[src/rtl/mod_addsub_pipe.sv]
// Multi-lane pipelined modular add/subtract, shared modulus, valid-tagged stages.
// Optional per-lane operand range flags (oErr) when MOD_ADDSUB_RANGE_CHK_EN is defined.
module mod_addsub_pipe #(
  parameter int BITWIDTH = 32,
  parameter int NLANE    = 4,
  parameter int LAT      = 2
) (
  input  logic                      iClk,
  input  logic                      iRstN,
  input  logic                      iEn,
  input  logic                      iClr,
  input  logic                      iValid,
  input  logic                      iMode,
  input  logic [BITWIDTH-1:0]       iQ,
  input  logic [NLANE*BITWIDTH-1:0] iData0,
  input  logic [NLANE*BITWIDTH-1:0] iData1,
  output logic                      oValid,
  output logic [NLANE*BITWIDTH-1:0] oData
`ifdef MOD_ADDSUB_RANGE_CHK_EN
  ,
  output logic [NLANE-1:0]          oErr
`endif
);

  // Handshake: no backpressure. A transaction enters on an edge with iEn=1 and
  // iValid=1; oValid=1 marks a new result, held (with oData) while iEn=0.
  localparam int W  = BITWIDTH;
  localparam int DW = NLANE * BITWIDTH;
  localparam int RW = NLANE * (BITWIDTH + 1);
  localparam int NR = (LAT == 1) ? 1 : LAT - 1;

  function automatic logic [RW-1:0] rawOp(input logic [DW-1:0] a, input logic [DW-1:0] b,
                                          input logic mode);
    logic [RW-1:0] r;
    logic [W:0]    ak;
    logic [W:0]    bk;
    r = '0;
    for (int k = 0; k < NLANE; k++) begin
      ak = {1'b0, a[k*W +: W]};
      bk = {1'b0, b[k*W +: W]};
      r[k*(W+1) +: (W+1)] = mode ? (ak - bk) : (ak + bk);
    end
    return r;
  endfunction

  // Single conditional correction; the top raw bit is the borrow in subtract mode.
  function automatic logic [DW-1:0] correct(input logic [RW-1:0] raw, input logic [W-1:0] q,
                                            input logic mode);
    logic [DW-1:0] r;
    logic [W:0]    s;
    logic [W:0]    c;
    logic [W:0]    qx;
    r  = '0;
    qx = {1'b0, q};
    for (int k = 0; k < NLANE; k++) begin
      s = raw[k*(W+1) +: (W+1)];
      if (mode) c = s[W] ? (s + qx) : s;
      else      c = (s >= qx) ? (s - qx) : s;
      r[k*W +: W] = c[W-1:0];
    end
    return r;
  endfunction

`ifdef MOD_ADDSUB_RANGE_CHK_EN
  function automatic logic [NLANE-1:0] rangeErr(input logic [DW-1:0] a, input logic [DW-1:0] b,
                                                input logic [W-1:0] q);
    logic [NLANE-1:0] e;
    e = '0;
    for (int k = 0; k < NLANE; k++)
      e[k] = (a[k*W +: W] >= q) || (b[k*W +: W] >= q);
    return e;
  endfunction

  logic [NLANE-1:0] headErr;
  logic [NLANE-1:0] resErr [NR];
`endif

  logic          headVld;
  logic [DW-1:0] headData;
  logic          resVld  [NR];
  logic [DW-1:0] resData [NR];

  generate
    if (LAT == 1) begin : gDirect
      assign headVld  = iValid;
      assign headData = correct(rawOp(iData0, iData1, iMode), iQ, iMode);
`ifdef MOD_ADDSUB_RANGE_CHK_EN
      assign headErr  = rangeErr(iData0, iData1, iQ);
`endif
    end else begin : gSplit
      logic          s1Vld;
      logic [RW-1:0] s1Raw;
      logic [W-1:0]  s1Q;
      logic          s1Mode;
`ifdef MOD_ADDSUB_RANGE_CHK_EN
      logic [NLANE-1:0] s1Err;
`endif
      always_ff @(posedge iClk or negedge iRstN) begin
        if (!iRstN) begin
          s1Vld  <= 1'b0;
          s1Raw  <= '0;
          s1Q    <= '0;
          s1Mode <= 1'b0;
`ifdef MOD_ADDSUB_RANGE_CHK_EN
          s1Err  <= '0;
`endif
        end else if (iClr) begin
          s1Vld  <= 1'b0;
          s1Raw  <= '0;
          s1Q    <= '0;
          s1Mode <= 1'b0;
`ifdef MOD_ADDSUB_RANGE_CHK_EN
          s1Err  <= '0;
`endif
        end else if (iEn) begin
          s1Vld <= iValid;
          if (iValid) begin
            s1Raw  <= rawOp(iData0, iData1, iMode);
            s1Q    <= iQ;
            s1Mode <= iMode;
`ifdef MOD_ADDSUB_RANGE_CHK_EN
            s1Err  <= rangeErr(iData0, iData1, iQ);
`endif
          end
        end
      end
      assign headVld  = s1Vld;
      assign headData = correct(s1Raw, s1Q, s1Mode);
`ifdef MOD_ADDSUB_RANGE_CHK_EN
      assign headErr  = s1Err;
`endif
    end
  endgenerate

  // Result stage followed by pure delay stages; data moves only behind a valid token.
  always_ff @(posedge iClk or negedge iRstN) begin
    if (!iRstN) begin
      for (int i = 0; i < NR; i++) begin
        resVld[i]  <= 1'b0;
        resData[i] <= '0;
`ifdef MOD_ADDSUB_RANGE_CHK_EN
        resErr[i]  <= '0;
`endif
      end
    end else if (iClr) begin
      for (int i = 0; i < NR; i++) begin
        resVld[i]  <= 1'b0;
        resData[i] <= '0;
`ifdef MOD_ADDSUB_RANGE_CHK_EN
        resErr[i]  <= '0;
`endif
      end
    end else if (iEn) begin
      resVld[0] <= headVld;
      if (headVld) begin
        resData[0] <= headData;
`ifdef MOD_ADDSUB_RANGE_CHK_EN
        resErr[0]  <= headErr;
`endif
      end
      for (int i = 1; i < NR; i++) begin
        resVld[i] <= resVld[i-1];
        if (resVld[i-1]) begin
          resData[i] <= resData[i-1];
`ifdef MOD_ADDSUB_RANGE_CHK_EN
          resErr[i]  <= resErr[i-1];
`endif
        end
      end
    end
  end

  assign oValid = resVld[NR-1];
  assign oData  = resData[NR-1];
`ifdef MOD_ADDSUB_RANGE_CHK_EN
  assign oErr   = resErr[NR-1];
`endif

endmodule

[config.mk]
export PLATFORM = ihp-sg13g2
export DESIGN_NAME = mod_addsub_pipe
export DESIGN_NICKNAME = d
export VERILOG_FILES = /design/src/rtl/mod_addsub_pipe.sv
export SDC_FILE = /design/constraint.sdc
export NUM_CORES = 2
export LEC_CHECK = 0
export ABC_AREA = 1
export BUFFER_PORTS_ARGS = -buffer_cell sg13g2_buf_2
export CORE_MARGIN = 24
export CORE_UTILIZATION = 24
export CTS_CLUSTER_DIAMETER = 40
export CTS_CLUSTER_SIZE = 7
export DETAILED_ROUTE_END_ITERATION = 10
export MAX_ROUTING_LAYER = Metal4
export PLACE_DENSITY = 0.38
export SETUP_SLACK_MARGIN = 0.3
export SYNTH_ARGS = -nofsm -noshare
export SYNTH_HDL_FRONTEND = slang
export SYNTH_SLANG_ARGS = --single-unit
[constraint.sdc]
create_clock -name iClk -period 4.8 [get_ports iClk]
set_input_delay 1.44 -clock iClk [delete_from_list [all_inputs] [get_ports iClk]]
set_output_delay 1.44 -clock iClk [all_outputs]
set_load 0.02 [all_outputs]
Word-level counts from Yosys, hierarchy flattened

Index checks and enable logic that the tools add are counted.
Widths: inputs -> output; s select.

Register bits after elaboration: 295
Input port bits: 294
Output and inout bits: 129
Logic and storage cells: 63

$add $sub $neg: 16
$lt $le $gt $ge: 4
Mux-type cells: 32
Reductions and logical operators: 5

Operators by type and width:

| operator          | count |
|---|---|
| $mux 32           | 15 |
| $mux 132          | 3 |
| $mux 128          | 3 |
| $add 32x32->33    | 4 |
| $ge 33x32->1      | 4 |
| $mux 33           | 4 |
| $sub 32x32->33    | 4 |
| $add 32x32->32    | 4 |
| $sub 32x32->32    | 4 |
| $mux 1            | 7 |
| $reduce_bool 2->1 | 3 |
| $reduce_and 2->1  | 2 |

Longest topological paths before layout

Depth in word-level cells: 6
Mapped depth: 48
Mapped depth without buffers: 46

Worst setup path before layout

No wires, ideal clock.

Kind: input to register
Start: in iData1[96]
End: reg gSplit.s1Raw[130]
Library setup time: 0.119 ns
Arrival time: 4.257 ns
Required time: 4.681 ns
Setup slack: 0.425 ns
Stages: 44
Path buffers: 2
Path through: buf_8 inv_8 nand4_1 nand2b_2 nor2_2 inv_2 nor2_2 nand3_1 nor2_2 inv_1 nor2_2 nand3_1 nor2_2 inv_2 nor2_2 inv_1 nor2_2 nand3_1 [... 8 more ...] nor2_2 inv_2 nor3_2 inv_2 o21ai_1 xnor2_1 and2_1 buf_4 nor2_2 inv_4 nor2_2 nand3_1 nand2_2 nand2_2 nand2_1 nand2b_2 nand3_1 nand2_2

Cells in the longest elaborated chain, start to end: 5
Elaborated cells on any way between the ends: 6
Classes of those cells: add/sub (2); mux (4)

RTL lines:

| what                                             | line | RTL |
|---|---|---|
| start: declaration                               | 16   | `input logic [NLANE*BITWIDTH-1:0] iData1,` |
| $add 32x32->33 or $sub 32x32->33 (tied branches) | 41   | `r[k*(W+1) +: (W+1)] = mode ? (ak - bk) : (ak + bk);` |
| $mux 33 *                                        | 41   |  |
| $mux 132 *                                       | 117  | `if (iValid) begin` |
| $mux 132 *                                       | 115  | `end else if (iEn) begin` |
| $mux 132 *                                       | 107  | `end else if (iClr) begin` |
| end signal: assignment                           | 118  | `s1Raw <= rawOp(iData0, iData1, iMode);` |
| end: declaration                                 | 92   | `logic [RW-1:0] s1Raw;` |

Mark *: on every way between the ends. The rest lies on a longest branch, timed or not. The select of a mux whose other input is x is not followed.
A chain may end at the register's enable or synchronous reset.

Final worst setup path

Start: in iData1[99]
End: reg gSplit.s1Raw[130]

The elaborated chain is that of the path after synthesis.

==> results.json <==
{
  "ys_warn_count": 1,
  "layout.cells.most_common_list": "nand2_1 (1424), inv_1 (630), buf_1 (597), o21ai_1 (509), buf_2 (454)",
  "post_dp_cell_area_mm2": 0.0648,
  "cts_tree": "built",
  "buffer_ports.inserted": 422,
  "hold_path.class": "reg2reg",
  "drt_iter0_drc": 1488,
  "net-switching-power_mw": 3.43,
  "synth_top_area_frac": 0.234,
  "area_growth_syn_to_layout_pct": 15.8,
  "grt_start_max_net_pins": 17,
  "global_route.overflow_total": 0,
  "clk-insertion-delay-late_ps": 370,
  "clkSinkCount": 295,
  "global_route_wire_length_before_repair_um": 293000,
  "routed_length_per_placed_instance_um": 32.2,
  "max_clock_freq_mhz": 223,
  "grt_pass1_vias": 37123,
  "switching_share": 0.297,
  "cpPeakStageDelay_ps": 150,
  "clkSlewWorstSetupHoldPaths_ps": 20,
  "comb_power_share": 0.286,
  "gp_congestion": 0.665,
  "place_hpwl_um": 182000,
  "cp_max_fo": 3,
  "postCtsHoldBufs": 0,
  "status": "complete, but fails checks",
  "drv_fanout": 1,
  "worst_path_max_delay_cell": "nand2b_2",
  "design.portCount": 423,
  "routed_wirelength_um": 210000,
  "die_height_um": 555,
  "fp-row-count": 133,
  "globalRouteTotalUtil": 0.118,
  "cts_root_buf": "buf_16",
  "final_common_cell": "nand2_1",
  "floorplan.initialDensity": 0.242,
  "synth_cell_type_count": 35,
  "fin_crit_ps": 4480,
  "synth.top_cells.by_area": "dfrbpq_1 (23%), nand2_1 (17%), o21ai_1 (7.5%)",
  "slew_viol_final": 0,
  "synthesis.instances": 5556,
  "synth.net_count": 5850,
  "p_seq_frac": 0.316,
  "tap_cells": 0,
  "crit_required_ps": 5050,
  "leakagePower_nw": 11700,
  "slew_of_the_pin_with_the_lowest_slew_margin_ps": 809,
  "vdd_drop_max_mv": 10.2,
  "worst_setup_margin_ps": 318,
  "layout.cell_area.non_filler_mm2": 0.0715,
  "finalNetCount": 6741,
  "p_total_mw": 11.5,
  "share_of_synthesized_area_occupied_by_flip_flops_and_latches": 0.234,
  "min_period_over_period": 0.934,
  "core_mm2": 0.255,
  "worst_path_most_repeated_cell": "nor2_2",
  "cts-htree-levels": 4,
  "setup_viol": 0,
  "slew_headroom": 0.677,
  "path_class": "in2reg",
  "critical_path.endpoint_type": "register",
  "final_util": 0.281,
  "clock_power_share": 0.399,
  "post-place-ws_ps": -80.0,
  "drt_drc_violations_left": 0,
  "max-cap-violations": 0,
  "cp.arrival_ps": 4730,
  "number_of_antenna_violations_at_the_first_check_in_global_routing": 3,
  "setup.worst_path.start_class": "primary input",
  "syn-cell-area_mm2": 0.0617,
  "die-area_mm2": 0.308,
  "viasPerCell": 5.53,
  "first_pass_iters": 5,
  "unrepaired_setup_endpoints_after_global_routing": "yes",
  "internal_power_mw": 8.09,
  "hold_viol_final": 0,
  "numCtsBuffers": 93,
  "pwr_cell_area_mw_per_mm2": 161,
  "die_w_um": 555,
  "violations_in_the_final_reports": "fanout limit",
  "max-clock-path-buffers": 3,
  "fin_worst_skew_ps": 37.4,
  "post_synthesis_average_cell_area_um2": 11.1,
  "antenna_left": 0,
  "vias": 35982,
  "synth-seq-cells": 295,
  "post_route_cells_drive_above_1_share": 0.173,
  "ys.flop_type": "dfrbpq_1",
  "yosysTopAreaCell": "dfrbpq_1"
}
[worst paths after layout]
| kind | from | end | slack [ps] | cells past startpoint |
|---|---|---|---|---|
| setup / recovery | iData1[99] | gSplit.s1Raw[130] | 320 | 43 |
| hold / removal | oData[75] | oData[75] | 290 | 2 |
| setup reg to reg | gSplit.s1Q[0] | oData[35] | 750 | 47 |
| hold reg to reg | oData[75] | oData[75] | 290 | 2 |
| max in group asynchronous | iRstN | gSplit.s1Vld | 2340 | 6 |
| min in group asynchronous | iRstN | oData[34] | 1350 | 1 |
[cells by family (layout without fill, tap and decap cells)]
logic type / Yosys count / in the layout / share of synthesized area
xor+xnor: 325 / 325 / 0.0764
other cells: 0 / 1 / 0
simple gates: 2901 / 2901 / 0.386
flops: 295 / 295 / 0.234
compound gates: 1001 / 1001 / 0.149
buf+inv: 1034 / 1981 / 0.154
[per-stage QoR]
step / hold WS [ps] / TNS [ps] / cells
detailed placement: 283 / -440 / 6264
global route: 298 / 0 / 6504
CTS: 290 / 0 / 6415
finish: 288 / 0 / 6504
floorplan: 277 / 0 / 5556
global placement: 282 / -430 / 6264
[cell type report]
class,instances,area [µm²]
antenna,1,5.44
clock buffer,118,5000
clock inverter,33,243
fill,18346,183000
inverter,748,4500
multi-input combinational,4227,38100
sequential,295,14500
timing repair buffer,1082,9170
[critical path, delay by kind of cell]
family / cells / cell delay [ps]
buffers and inverters: 12 / 470
AOI/OAI and AO/OA: 2 / 220
xor gates and xnor gates: 1 / 120
and+or+nand+nor: 28 / 2480
[power by group through the flow]
stage	registers (mW)	clock network, mW	logic, mW
after detailed placement	3.66	0	3.25
after floorplan	3.65	0	2.35
after global routing	3.66	4.77	3.74
after global placement	3.66	0	3.25
after CTS	3.64	4.63	3.26
final	3.64	4.60	3.30
[Yosys cell counts, types with 5 or more instances]
| cell | instances |
|---|---|
| nand3b_1 | 55 |
| dfrbpq_1 | 295 |
| buf_16 | 55 |
| buf_2 | 19 |
| buf_1 | 145 |
| xnor2_1 | 248 |
| inv_8 | 5 |
| a21o_1 | 19 |
| nor2_2 | 46 |
| nor2_1 | 413 |
| a22oi_1 | 9 |
| a21oi_2 | 11 |
| nand2b_2 | 21 |
| buf_8 | 46 |
| inv_2 | 87 |
| nand4_1 | 54 |
| inv_4 | 25 |
| o21ai_1 | 509 |
| nand2_1 | 1475 |
| a21oi_1 | 453 |
| and2_1 | 35 |
| or2_1 | 18 |
| inv_1 | 631 |
| nand3_1 | 374 |
| nor2b_1 | 76 |
| or2_2 | 6 |
| nor3_2 | 6 |
| nand2b_1 | 120 |
| nand2_2 | 190 |
| nor3_1 | 5 |
| buf_4 | 21 |
| xor2_1 | 77 |
[layer usage]
layer | routed length, µm | global-route usage | vias up
Metal5 | 0 | - | -
Metal2 | 92900 | 0.171 | 16032
Metal4 | 3590 | 0.000572 | 0
Metal1 | - | - | 19535
Metal3 | 113000 | 0.170 | 415
[state kept, by name, indices dropped and copies added (netlist names)]
name / count
gSplit.s1Raw: 132
oData: 128
oValid: 1
gSplit.s1Vld: 1
gSplit.s1Q: 32
gSplit.s1Mode: 1
[what timing repair did]
action	in CTS	in global routing
setup endpoints to repair	0	159
gates resized for setup	0	162
setup buffers	0	88
(Power assumes the default switching activity.)
